This run uses the IHP SG13G2 PDK with a modified .lib file. The gates' delay, capacitance and power values were changed, so the results differ from those of the original IHP SG13G2. The other PDK files (.lef, .gds, wire RC) are unchanged.

[src/rtl/seg7_capture.sv]
// Seven-segment bus capture: debounces strobed digit patterns, decodes them to hex nibbles
// and assembles four accepted digits into a 16-bit word.
module seg7_capture #(
  parameter int unsigned STABLE_CYCLES = 4
) (
  input  logic        clk,
  input  logic        reset,
  input  logic [6:0]  seg_in,
  input  logic [1:0]  dig_sel,
  input  logic        seg_strobe,
  output logic [15:0] word_out,
  output logic        word_valid,
  output logic        err_pulse,
  output logic [1:0]  err_digit
);

  localparam logic [1:0] StIdle      = 2'd0;
  localparam logic [1:0] StStabilize = 2'd1;
  localparam logic [1:0] StLocked    = 2'd2;

  localparam logic [3:0] StableCnt = 4'(STABLE_CYCLES);
  localparam logic [6:0] SegBlank  = 7'h7f;

  logic [1:0]  state_q, state_d;
  logic [8:0]  sample_q, sample_d;
  logic [3:0]  cnt_q, cnt_d;
  logic [3:0]  mask_q, mask_d;
  logic [15:0] asm_q, asm_d;
  logic [15:0] word_q, word_d;
  logic        valid_q, valid_d;
  logic        err_q, err_d;
  logic [1:0]  err_dig_q, err_dig_d;

  logic [8:0]  sample_in;
  logic [4:0]  dec;
  logic        commit;

  // Returns {valid, nibble}; valid is 0 for any pattern outside the hex table.
  function automatic logic [4:0] decode(input logic [6:0] seg);
    logic [4:0] r;
    case (seg)
      7'h40:   r = 5'h10;
      7'h79:   r = 5'h11;
      7'h24:   r = 5'h12;
      7'h30:   r = 5'h13;
      7'h19:   r = 5'h14;
      7'h12:   r = 5'h15;
      7'h02:   r = 5'h16;
      7'h78:   r = 5'h17;
      7'h00:   r = 5'h18;
      7'h10:   r = 5'h19;
      7'h08:   r = 5'h1a;
      7'h03:   r = 5'h1b;
      7'h46:   r = 5'h1c;
      7'h21:   r = 5'h1d;
      7'h06:   r = 5'h1e;
      7'h0e:   r = 5'h1f;
      default: r = 5'h00;
    endcase
    return r;
  endfunction

  always_comb begin
    state_d   = state_q;
    sample_d  = sample_q;
    cnt_d     = cnt_q;
    mask_d    = mask_q;
    asm_d     = asm_q;
    word_d    = word_q;
    valid_d   = 1'b0;
    err_d     = 1'b0;
    err_dig_d = err_dig_q;
    commit    = 1'b0;
    sample_in = {dig_sel, seg_in};
    dec       = decode(seg_in);

    if (seg_strobe && seg_in != SegBlank) begin
      if (state_q == StIdle || sample_in != sample_q) begin
        sample_d = sample_in;
        cnt_d    = 4'd1;
        if (StableCnt == 4'd1) begin
          commit  = 1'b1;
          state_d = StLocked;
        end else begin
          state_d = StStabilize;
        end
      end else if (state_q == StStabilize) begin
        cnt_d = cnt_q + 4'd1;
        if (cnt_q + 4'd1 == StableCnt) begin
          commit  = 1'b1;
          state_d = StLocked;
        end
      end
      // Locked with an equal sample: counter stays saturated, nothing commits.
    end

    if (commit) begin
      if (dec[4]) begin
        asm_d[{dig_sel, 2'b00} +: 4] = dec[3:0];
        mask_d[dig_sel]              = 1'b1;
        if (&mask_d) begin
          word_d  = asm_d;
          valid_d = 1'b1;
          mask_d  = 4'd0;
        end
      end else begin
        mask_d[dig_sel] = 1'b0;
        err_d           = 1'b1;
        err_dig_d       = dig_sel;
      end
    end
  end

  always_ff @(posedge clk) begin
    if (reset) begin
      state_q   <= StIdle;
      sample_q  <= 9'd0;
      cnt_q     <= 4'd0;
      mask_q    <= 4'd0;
      asm_q     <= 16'd0;
      word_q    <= 16'd0;
      valid_q   <= 1'b0;
      err_q     <= 1'b0;
      err_dig_q <= 2'd0;
    end else begin
      state_q   <= state_d;
      sample_q  <= sample_d;
      cnt_q     <= cnt_d;
      mask_q    <= mask_d;
      asm_q     <= asm_d;
      word_q    <= word_d;
      valid_q   <= valid_d;
      err_q     <= err_d;
      err_dig_q <= err_dig_d;
    end
  end

  assign word_out   = word_q;
  assign word_valid = valid_q;
  assign err_pulse  = err_q;
  assign err_digit  = err_dig_q;

endmodule

[config.mk]
export PLATFORM = ihp-sg13g2
export DESIGN_NAME = seg7_capture
export DESIGN_NICKNAME = d
export VERILOG_FILES = /design/src/rtl/seg7_capture.sv
export SDC_FILE = /design/constraint.sdc
export NUM_CORES = 1
export LEC_CHECK = 0
export ABC_AREA = 1
export BUFFER_PORTS_ARGS = -buffer_cell sg13g2_buf_1
export CAP_MARGIN = 20
export CORE_MARGIN = 20
export CORE_UTILIZATION = 46
export CTS_BUF_LIST = sg13g2_buf_4 sg13g2_buf_8
export CTS_CLUSTER_DIAMETER = 50
export DETAILED_ROUTE_END_ITERATION = 16
export GPL_ROUTABILITY_DRIVEN = 1
export LIB_FILES = /design/modified/sg13g2_stdcell_typ_1p20V_25C.lib
export PLACE_DENSITY = 0.63
export SETUP_SLACK_MARGIN = 0.1
export SLEW_MARGIN = 30
export SYNTH_ARGS = -nofsm -noshare
export SYNTH_HDL_FRONTEND = slang
export SYNTH_SLANG_ARGS = --single-unit
[constraint.sdc]
create_clock -name clk -period 2.6 [get_ports clk]
set_input_delay 0.26 -clock clk [delete_from_list [all_inputs] [get_ports clk]]
set_output_delay 0.26 -clock clk [all_outputs]
set_load 0.01 [all_outputs]
[ihp-sg13g2_excerpts/config.mk]
# Excerpt of ihp-sg13g2/config.mk
# The design's config.mk overrides what is set with ?=.
export DONT_USE_CELLS += \
sg13g2_lgcp_1 \
sg13g2_sighold \
sg13g2_slgcp_1 \
sg13g2_dfrbp_2
export CORE_MARGIN ?= 17.5
export PLACE_DENSITY ?= 0.65
export MIN_ROUTING_LAYER    ?= Metal2
export MAX_ROUTING_LAYER    ?= Metal5
[ihp-sg13g2_excerpts/tech.lef]
# Excerpt of ihp-sg13g2/lef/sg13g2_tech.lef
LAYER Metal2
  TYPE ROUTING ;
  DIRECTION VERTICAL ;
  PITCH 0.48 ;
  WIDTH 0.20 ;
END Metal2
LAYER Metal3
  TYPE ROUTING ;
  DIRECTION HORIZONTAL ;
  PITCH 0.42 ;
  WIDTH 0.20 ;
END Metal3
LAYER Metal4
  TYPE ROUTING ;
  DIRECTION VERTICAL ;
  PITCH 0.48 ;
  WIDTH 0.20 ;
END Metal4
LAYER Metal5
  TYPE ROUTING ;
  DIRECTION HORIZONTAL ;
  PITCH 0.42 ;
  WIDTH 0.20 ;
END Metal5
# Excerpt of ihp-sg13g2/lef/sg13g2_stdcell.lef
SITE CoreSite
  CLASS CORE ;
  SIZE 0.48 BY 3.78 ;
END CoreSite
[ihp-sg13g2_excerpts/setRC.tcl]
# Excerpt of ihp-sg13g2/setRC.tcl
# kohm/um and pF/um, for estimates until the routed wires are extracted.
set_layer_rc -layer Metal2 -resistance 2.53519E-03 -capacitance 1.69121E-04
set_layer_rc -layer Metal3 -resistance 1.54329E-03 -capacitance 1.82832E-04
set_layer_rc -layer Metal4 -resistance 6.31424E-04 -capacitance 1.66454E-04
set_layer_rc -layer Metal5 -resistance 6.84051E-04 -capacitance 8.57431E-05
set_wire_rc -signal -resistance 2.07259E-03 -capacitance 1.73072E-04
set_wire_rc -clock -resistance 2.48603E-03 -capacitance 1.44812E-04
[ihp-sg13g2_excerpts/modified/cells.lib]
/* modified .lib: these are not the original PDK's values */
/* Excerpt of the modified library that the flow read. Cells: for some kinds of gate, the type with
   the most total area after synthesis. Some cells of the worst setup path after synthesis are
   included. Some of that path's arcs have their delay table, with only the index points near the
   path's slews and loads. The other tables are samples, cut to their first index points. Everything
   else is left out. */
/* /design/modified/sg13g2_stdcell_typ_1p20V_25C.lib (modified) */
library (sg13g2_stdcell_typ_1p20V_25C) {
  delay_model : table_lookup;
  capacitive_load_unit (1,pf);
  leakage_power_unit : "1pW";
  time_unit : "1ns";
  voltage_unit : "1V";
  nom_voltage : 1.2;
  power_lut_template (POWER_7x7ds1) {
    variable_1 : input_transition_time;
    variable_2 : total_output_net_capacitance;
  }
  lu_table_template (TIMING_DELAY_7x7ds1) {
    variable_1 : input_net_transition;
    variable_2 : total_output_net_capacitance;
  }
  power_lut_template (passive_POWER_7x1ds1) {
    variable_1 : input_transition_time;
  }
  cell (sg13g2_a21o_1) {
    area : 12.7008;
    cell_leakage_power : 88.6458;
    pin (X) {
      direction : "output";
      function : "((A1*A2)+B1)";
      timing () {
        related_pin : "A1";
        timing_sense : positive_unate;
        timing_type : combinational;
        cell_rise (TIMING_DELAY_7x7ds1) {
          index_1 ("0.0186, 0.0966");
          index_2 ("0.001, 0.0234, 0.039");
          values ( \
            "0.0710765, 0.133285, 0.172016", \
            "0.102646, 0.164964, 0.203677" \
          );
        }
      }
    }
    pin (A1) {
      direction : "input";
      capacitance : 0.00233712;
      rise_capacitance : 0.00233058;
      fall_capacitance : 0.00234366;
    }
    pin (A2) {
      direction : "input";
      capacitance : 0.00241431;
      rise_capacitance : 0.0024522;
      fall_capacitance : 0.00237642;
    }
    pin (B1) {
      direction : "input";
      capacitance : 0.0022632;
      rise_capacitance : 0.00231853;
      fall_capacitance : 0.00220789;
    }
  }
  cell (sg13g2_and4_1) {
    area : 14.5152;
    cell_leakage_power : 98.7408;
    pin (X) {
      direction : "output";
      function : "(A*B*C*D)";
      timing () {
        related_pin : "A";
        timing_sense : positive_unate;
        timing_type : combinational;
        cell_rise (TIMING_DELAY_7x7ds1) {
          index_1 ("0.0186, 0.0966, 0.174");
          index_2 ("0.001, 0.0234, 0.039");
          values ( \
            "0.0716833, 0.123889, 0.152597", \
            "0.0906318, 0.14327, 0.171927", \
            "0.106108, 0.159324, 0.188172" \
          );
        }
      }
    }
    pin (A) {
      direction : "input";
      capacitance : 0.00170623;
      rise_capacitance : 0.00169661;
      fall_capacitance : 0.00171586;
    }
    pin (B) {
      direction : "input";
      capacitance : 0.00179697;
      rise_capacitance : 0.00182179;
      fall_capacitance : 0.00177214;
    }
    pin (C) {
      direction : "input";
      capacitance : 0.00179366;
      rise_capacitance : 0.00182518;
      fall_capacitance : 0.00176214;
    }
    pin (D) {
      direction : "input";
      capacitance : 0.00179939;
      rise_capacitance : 0.00183771;
      fall_capacitance : 0.00176106;
    }
  }
  cell (sg13g2_buf_4) {
    area : 14.5152;
    pin (X) {
      direction : "output";
      function : "A";
      timing () {
        related_pin : "A";
        timing_sense : positive_unate;
        timing_type : combinational;
        cell_fall (TIMING_DELAY_7x7ds1) {
          index_1 ("0.0186, 0.0966, 0.174");
          index_2 ("0.001, 0.0936, 0.156");
          values ( \
            "0.0674402, 0.136778, 0.175024", \
            "0.107833, 0.178259, 0.216675", \
            "0.134487, 0.207167, 0.245548" \
          );
        }
      }
    }
    pin (A) {
      direction : "input";
      capacitance : 0.00259151;
      rise_capacitance : 0.00270144;
      fall_capacitance : 0.00248158;
    }
  }
  cell (sg13g2_buf_8) {
    area : 23.5872;
    cell_leakage_power : 387.906;
    pin (X) {
      direction : "output";
      function : "A";
    }
    pin (A) {
      direction : "input";
      capacitance : 0.00599605;
      rise_capacitance : 0.0060962;
      fall_capacitance : 0.0058959;
    }
  }
  cell (sg13g2_dfrbpq_1) {
    area : 48.9888;
    cell_leakage_power : 290.994;
    pin (Q) {
      direction : "output";
      function : "IQ";
      timing () {
        related_pin : "CLK";
        timing_sense : non_unate;
        timing_type : rising_edge;
        cell_rise (TIMING_DELAY_7x7ds1) {
          index_1 ("0.0186, 0.0966, 0.174");
          index_2 ("0.001, 0.0234, 0.039");
          values ( \
            "0.106292, 0.150658, 0.180113", \
            "0.13184, 0.176597, 0.206131", \
            "0.149295, 0.19397, 0.223496" \
          );
        }
      }
    }
    pin (CLK) {
      direction : "input";
      capacitance : 0.00216035;
      rise_capacitance : 0.00231609;
      fall_capacitance : 0.00197865;
      internal_power () {
        rise_power (passive_POWER_7x1ds1) {
          index_1 ("0.0186, 0.0966, 0.174");
          values ( \
            "0.00983165, 0.00948784, 0.00951134" \
          );
        }
      }
    }
    pin (D) {
      direction : "input";
      capacitance : 0.0011073;
      rise_capacitance : 0.00109943;
      fall_capacitance : 0.00111518;
    }
    pin (RESET_B) {
      direction : "input";
      capacitance : 0.00396759;
      rise_capacitance : 0.00397534;
      fall_capacitance : 0.00396114;
    }
    ff (IQ,IQN) {
      clear : "RESET_B'";
      clocked_on : "CLK";
      next_state : "D";
    }
  }
  cell (sg13g2_inv_1) {
    area : 5.4432;
    cell_leakage_power : 25.2013;
    pin (Y) {
      direction : "output";
      function : "!(A)";
      internal_power () {
        related_pin : "A";
        rise_power (POWER_7x7ds1) {
          index_1 ("0.0186, 0.0966, 0.174");
          index_2 ("0.001, 0.0234");
          values ( \
            "0.00116914, 0.00150345", \
            "0.0011688, 0.00131735", \
            "0.00131008, 0.00127447" \
          );
        }
      }
    }
    pin (A) {
      direction : "input";
      capacitance : 0.00272408;
      rise_capacitance : 0.00277324;
      fall_capacitance : 0.00267492;
    }
  }
  cell (sg13g2_inv_4) {
    area : 10.8864;
    pin (Y) {
      direction : "output";
      function : "!(A)";
      timing () {
        related_pin : "A";
        timing_sense : negative_unate;
        timing_type : combinational;
        cell_fall (TIMING_DELAY_7x7ds1) {
          index_1 ("0.0186, 0.0966, 0.174");
          index_2 ("0.001, 0.0936");
          values ( \
            "0.010572, 0.0468743", \
            "0.0207872, 0.0764901", \
            "0.025957, 0.0985576" \
          );
        }
      }
    }
    pin (A) {
      direction : "input";
      capacitance : 0.01066;
      rise_capacitance : 0.0108512;
      fall_capacitance : 0.0104688;
    }
  }
  cell (sg13g2_nand2_1) {
    area : 7.2576;
    cell_leakage_power : 29.2484;
    pin (Y) {
      direction : "output";
      function : "!(A*B)";
      timing () {
        related_pin : "A";
        timing_sense : negative_unate;
        timing_type : combinational;
        cell_rise (TIMING_DELAY_7x7ds1) {
          index_1 ("0.0186, 0.0966");
          index_2 ("0.001, 0.0234");
          values ( \
            "0.0170385, 0.0651452", \
            "0.0327792, 0.0971347" \
          );
        }
      }
      timing () {
        related_pin : "B";
        timing_sense : negative_unate;
        timing_type : combinational;
        cell_fall (TIMING_DELAY_7x7ds1) {
          index_1 ("0.0186, 0.0966");
          index_2 ("0.001, 0.0234");
          values ( \
            "0.0262957, 0.0961313", \
            "0.0447708, 0.123795" \
          );
        }
      }
      internal_power () {
        related_pin : "B";
        rise_power (POWER_7x7ds1) {
          index_1 ("0.0186, 0.0966");
          index_2 ("0.001, 0.0234");
          values ( \
            "0.00105498, 0.00113478", \
            "0.000972477, 0.00106115" \
          );
        }
      }
    }
    pin (A) {
      direction : "input";
      capacitance : 0.00239532;
      rise_capacitance : 0.00242994;
      fall_capacitance : 0.0023607;
    }
    pin (B) {
      direction : "input";
      capacitance : 0.00247184;
      rise_capacitance : 0.0025697;
      fall_capacitance : 0.00237397;
    }
  }
  cell (sg13g2_nor2_1) {
    area : 7.2576;
    cell_leakage_power : 35.6571;
    pin (Y) {
      direction : "output";
      function : "!(A+B)";
    }
    pin (A) {
      direction : "input";
      capacitance : 0.00249336;
      rise_capacitance : 0.00246999;
      fall_capacitance : 0.00251673;
    }
    pin (B) {
      direction : "input";
      capacitance : 0.00239363;
      rise_capacitance : 0.00245407;
      fall_capacitance : 0.00233318;
    }
  }
  cell (sg13g2_nor2_2) {
    area : 10.8864;
    pin (Y) {
      direction : "output";
      function : "!(A+B)";
      timing () {
        related_pin : "A";
        timing_sense : negative_unate;
        timing_type : combinational;
        cell_rise (TIMING_DELAY_7x7ds1) {
          index_1 ("0.0186, 0.0966");
          index_2 ("0.001, 0.0234, 0.039");
          values ( \
            "0.0421522, 0.113637, 0.162169", \
            "0.0671191, 0.146481, 0.195865" \
          );
        }
      }
    }
    pin (A) {
      direction : "input";
      capacitance : 0.00475872;
      rise_capacitance : 0.00472123;
      fall_capacitance : 0.00479621;
    }
    pin (B) {
      direction : "input";
      capacitance : 0.00459554;
      rise_capacitance : 0.00471592;
      fall_capacitance : 0.00447516;
    }
  }
  cell (sg13g2_o21ai_1) {
    area : 9.072;
    cell_leakage_power : 59.5208;
    pin (Y) {
      direction : "output";
      function : "!((A1+A2)*B1)";
      timing () {
        related_pin : "A1";
        timing_sense : negative_unate;
        timing_type : combinational;
        cell_rise (TIMING_DELAY_7x7ds1) {
          index_1 ("0.0186, 0.0966, 0.174");
          index_2 ("0.001, 0.0234, 0.039");
          values ( \
            "0.0668415, 0.223627, 0.330984", \
            "0.0953483, 0.256032, 0.363672", \
            "0.113884, 0.283765, 0.391799" \
          );
        }
      }
    }
    pin (A1) {
      direction : "input";
      capacitance : 0.00300068;
      rise_capacitance : 0.00308312;
      fall_capacitance : 0.00291824;
    }
    pin (A2) {
      direction : "input";
      capacitance : 0.00297313;
      rise_capacitance : 0.00313951;
      fall_capacitance : 0.00280676;
    }
    pin (B1) {
      direction : "input";
      capacitance : 0.00285657;
      rise_capacitance : 0.00293666;
      fall_capacitance : 0.00277648;
    }
  }
  cell (sg13g2_tiehi) {
    area : 7.2576;
    cell_leakage_power : 19.7425;
    pin (L_HI) {
      direction : "output";
      function : "1";
    }
  }
  cell (sg13g2_xnor2_1) {
    area : 14.5152;
    cell_leakage_power : 87.6452;
    pin (Y) {
      direction : "output";
      function : "!(A^B)";
      timing () {
        related_pin : "A";
        timing_sense : non_unate;
        timing_type : combinational;
        cell_rise (TIMING_DELAY_7x7ds1) {
          index_1 ("0.0186, 0.0966, 0.174");
          index_2 ("0.001, 0.0234, 0.039");
          values ( \
            "0.041885, 0.14354, 0.212787", \
            "0.0630921, 0.168309, 0.237837", \
            "0.0762663, 0.189703, 0.259831" \
          );
        }
      }
    }
    pin (A) {
      direction : "input";
      capacitance : 0.00517205;
      rise_capacitance : 0.00520258;
      fall_capacitance : 0.00514151;
    }
    pin (B) {
      direction : "input";
      capacitance : 0.00468125;
      rise_capacitance : 0.00470084;
      fall_capacitance : 0.00466165;
    }
  }
}
Results with the modified .lib:
The excerpt's cells in the synthesized netlist
- cells by type (library cell ; count ; total area (um2)):
    dfrbpq_1 ; 55 ; 2694.4
    nand2_1 ; 152 ; 1103.2
    inv_1 ; 115 ; 626.0
    buf_8 ; 12 ; 283.0
    o21ai_1 ; 15 ; 136.1
    nor2_1 ; 9 ; 65.3
    xnor2_1 ; 4 ; 58.1
    nor2_2 ; 3 ; 32.7
    inv_4 ; 2 ; 21.8
    and4_1 ; 1 ; 14.5
    buf_4 ; 1 ; 14.5
    a21o_1 ; 1 ; 12.7
    tiehi ; 1 ; 7.3
    types not in the excerpt (12) ; 154 ; 1469.7
    total ; 525 ; 6539.1

Slew, load and delay along the worst setup path after synthesis
Ideal clock, no wire load.
- kind: input to register
- input arrival: 0.2600 ns
- arc by arc (library cell ; pins ; edge in and out ; slew at the input (ns) ; fanout ; load capacitance (pF) ; arc delay (ns)):
    buf_8 ; A->X ; rise->rise ; 0.0000 ; 5 ; 0.0212 ; 0.0591
    inv_4 ; A->Y ; rise->fall ; 0.0251 ; 6 ; 0.0143 ; 0.0169
    nand2_1 ; A->Y ; fall->rise ; 0.0119 ; 1 ; 0.0026 ; 0.0190
    nand2_1 ; B->Y ; rise->fall ; 0.0177 ; 1 ; 0.0027 ; 0.0313
    inv_1 ; A->Y ; fall->rise ; 0.0208 ; 1 ; 0.0024 ; 0.0164
    nand3_1 ; A->Y ; rise->fall ; 0.0122 ; 1 ; 0.0048 ; 0.0486
    nor2_2 ; A->Y ; fall->rise ; 0.0496 ; 1 ; 0.0047 ; 0.0645
    nand2b_2 ; B->Y ; rise->fall ; 0.0433 ; 3 ; 0.0095 ; 0.0407
    nor2_2 ; B->Y ; fall->rise ; 0.0339 ; 8 ; 0.0201 ; 0.1022
    nand3_1 ; C->Y ; rise->fall ; 0.1101 ; 1 ; 0.0025 ; 0.0715
    buf_4 ; A->X ; fall->fall ; 0.0391 ; 8 ; 0.0312 ; 0.1008
    buf_16 ; A->X ; fall->fall ; 0.0420 ; 10 ; 0.0280 ; 0.0854
    nand2_2 ; A->Y ; fall->rise ; 0.0238 ; 1 ; 0.0026 ; 0.0180
    nand3_1 ; B->Y ; rise->fall ; 0.0136 ; 1 ; 0.0027 ; 0.0463
    inv_1 ; A->Y ; fall->rise ; 0.0411 ; 1 ; 0.0011 ; 0.0172
- arrival: 0.9978 ns
- data required time: 2.5232 ns
- setup slack: 1.5254 ns

Results with the modified .lib:
==> flow_metrics.py <==
metrics = {
    "global_route": {
        "overflow": 0,
        "grt_pass1_wl_mm": 19.0,
        "grt_pass1_vias": 3226,
        "grt_max_degree": 9,
        "grtUsageTotal_pct": 6.32,
        "antenna_found_initial": 0,
    },
    "sta": {
        "rsz0062_at_grt": "no",
        "setup_viol_count_final": 0,
        "layout_min_cycle_time_ns": 1.18,
        "min_period_over_period_pct": 45.3,
        "clock_skew_ns": 0.0111,
        "drv_slew": 0,
        "finalSetupTns_ns": 0,
        "slew_headroom_pct": 90.6,
        "fin_hold_ws_ns": 0.150,
        "worst_pin_slew_ns": 0.235,
        "drv_fanout": 0,
        "hold_viol_final": 0,
        "fmax_mhz": 849,
    },
    "pwr": {
        "peakVddDrop_v": 0.00186,
        "power.density_mw_per_mm2": 195,
        "pwr-share-seq_pct": 75.1,
        "comb_power_share_pct": 6.9,
        "swShare_pct": 16.9,
        "clkPwrFrac_pct": 18.0,
        "cellLeakagePower_nw": 149,
        "p_int_mw": 1.14,
        "p_switching_uw": 232,
    },
    "critical_path": {
        "rr_worst_depth": 9,
        "worstSetupPathType": "in -> reg",
        "crit_path_end_kind": "flip-flop",
        "required_ns": 2.76,
        "crit_path_max_fanout": 8,
        "critPathLaunchType": "input pin",
        "critPathArrivalTime_ns": 1.34,
    },
    "die": {
        "floorplan.die_area_mm2": 0.0254,
        "ios": 32,
        "die_h_um": 159,
        "core_mm2": 0.0135,
        "nWellTaps": 0,
        "die_w_um": 159,
        "start_util_pct": 48.4,
        "num_rows": 30,
    },
    "yosys": {
        "syn_avg_cell_area_um2": 12.5,
        "synth_area_leaders": "dfrbpq_1 (41%), nand2_1 (17%), nand3_1 (12%), inv_1 (9.6%), buf_8 (4.3%)",
        "synth_area_leader_cell": "dfrbpq_1",
        "synth_seq_cells": 55,
        "synth.top_cell.area_share_pct": 41.2,
        "synth_seq_area_share_pct": 41.2,
        "synthDistinctLibCells": 25,
        "netlist_instances": 525,
        "synth-main-ff-cell": "dfrbpq_1",
        "yosys_warnings": 1,
        "synth.most_common_cell": "nand2_1",
        "synth_common_cells": "nand2_1 (152), inv_1 (115), nand3_1 (85)",
        "syn-cell-area_mm2": 0.00654,
    },
    "final_layout": {
        "regArea_mm2": 0.00269,
        "final_layout_size_suffix_gt1_share_pct": 4.36,
        "area_growth_pct": 7.77,
        "multi_input_comb_area_mm2": 0.00273,
        "final_util_pct": 52.2,
        "final_nets": 632,
        "fillCellCount": 866,
        "antenna_cells": 0,
    },
    "clock_tree": {
        "cts_resized": 0,
        "htreeDepth": 3,
        "cts_tree": "done",
        "numClockSinks": 55,
        "clockBufferDepth": 2,
        "post_cts.repair.setup_buffers": 0,
        "path_clk_slew_ns": 0.05,
        "cts_inserted_buffers": 9,
        "postCtsHoldBufs": 0,
        "clock_latency_ns": 0.25,
        "root_buffer": "buf_4",
    },
    "run": {
        "maxCapViolCount": 0,
    },
    "drt": {
        "dr.pass1.iters": 4,
        "postRouteAntennaNets": 0,
        "viasPerCell": 5.10,
        "dr.first_iter.drc_count": 131,
        "routed_wl_mm": 11.4,
        "route.vias.total": 3156,
        "post-route-drc-count": 0,
        "wl_per_cell_um": 18.4,
    },
    "place": {
        "dp_hpwl_mm": 9.26,
        "gp_routability_congestion": 0.498,
        "port-buffer-count": 31,
    },
    "min_path": {
        "hold_depth": 2,
        "hold_path.class": "in -> reg",
    },
    "status": {
        "outcome": "completed",
    },
}
## final timing paths
| path | startpoint | end | slack (ns) |
|---|---|---|---|
| min reg2reg | word_out[5]$_SDFFE_PP0P_ | word_out[5]$_SDFFE_PP0P_ | 0.20 |
| min | reset | state_q[1]$_SDFFE_PP0P_ | 0.15 |
| max | seg_in[0] | word_out[14]$_SDFFE_PP0P_ | 1.42 |
| max reg2reg | cnt_q[0]$_SDFFE_PP0P_ | word_out[14]$_SDFFE_PP0P_ | 1.45 |
## metal layers
layer / routed length [µm] / up-vias / GRT usage [%]
Metal1: - / 1756 / -
Metal2: 6090 / 1345 / 15.6
Metal3: 5080 / 55 / 10.3
Metal4: 227 / 0 / 0.0356
Metal5: 0 / - / 0
## power groups by stage
stage                     logic, mW  clock network (mW)  registers (mW)
after floorplan              0.0751                   0            1.04
after global placement       0.0925                   0            1.04
after detailed placement     0.0929                   0            1.04
after CTS                    0.0936               0.263            1.03
after global routing          0.112               0.289            1.03
final                        0.0948               0.246            1.03
## stage by stage
step	worst slack (ns)	total power, mW	instances	area, µm²
after detailed placement	1.18	1.14	609	6900
after floorplan	1.53	1.12	579	6930
final	1.42	1.37	619	7050
after global routing	1.27	1.43	619	7050
after CTS	1.42	1.39	619	7050
after global placement	1.20	1.14	609	6900
## flip-flops by register name, indices dropped and copies added (netlist names)
| name | count |
|---|---|
| state_q | 2 |
| err_pulse | 1 |
| cnt_q | 4 |
| asm_q | 16 |
| err_digit | 2 |
| word_valid | 1 |
| sample_q | 9 |
| mask_q | 4 |
| word_out | 16 |
## cells in the final DEF, fill, tap and decap left out, types with 2 or more instances in the layout
cell      netlist  routed
nor3_1          2       2
xnor2_1         4       4
inv_4           2       2
nor2_1          9       9
dfrbpq_1       55      55
nand2_1       152     152
nand3b_1        8       8
buf_1           6      53
o21ai_1        15      15
buf_4           1      10
nor2_2          3       3
tiehi           1      55
nand2b_1       26      26
nand3_1        85      85
inv_2           7       7
inv_1         115     115
nand2_2         4       4
nand4_1        10      10
## cell families (layout without fill, tap and decap cells)
| kind of cell | Yosys count | after routing | share of synthesized area, % |
|---|---|---|---|
| buffers and inverters | 147 | 187 | 17.0 |
| flip-flops | 55 | 55 | 41.2 |
| AO/OA/AOI/OAI | 17 | 17 | 2.41 |
| AND/OR/NAND/NOR | 301 | 301 | 38.4 |
| other | 1 | 55 | 0.111 |
| XOR/XNOR | 4 | 4 | 0.888 |
## critical path: stages
cell and delay (ns):
buf_1 0.12, inv_1 0.05, nand2_1 0.07, nor2_1 0.11, nand2_1 0.05, nand2_1 0.03, inv_1 0.02, nand2_1 0.04
nor2_1 0.04, nand2_1 0.07, nand3_1 0.15, buf_1 0.21, nand2_1 0.05, nand3_1 0.05, inv_1 0.02
## final cells by class
type                       count  area share (%)
multi-input combinational    322            38.7
clock buffer                  10            2.06
sequential                    55            38.2
tie                           55            5.66
inverter                     124            9.91
timing repair buffer          53            5.46
Power figures use the tool's default switching activity.
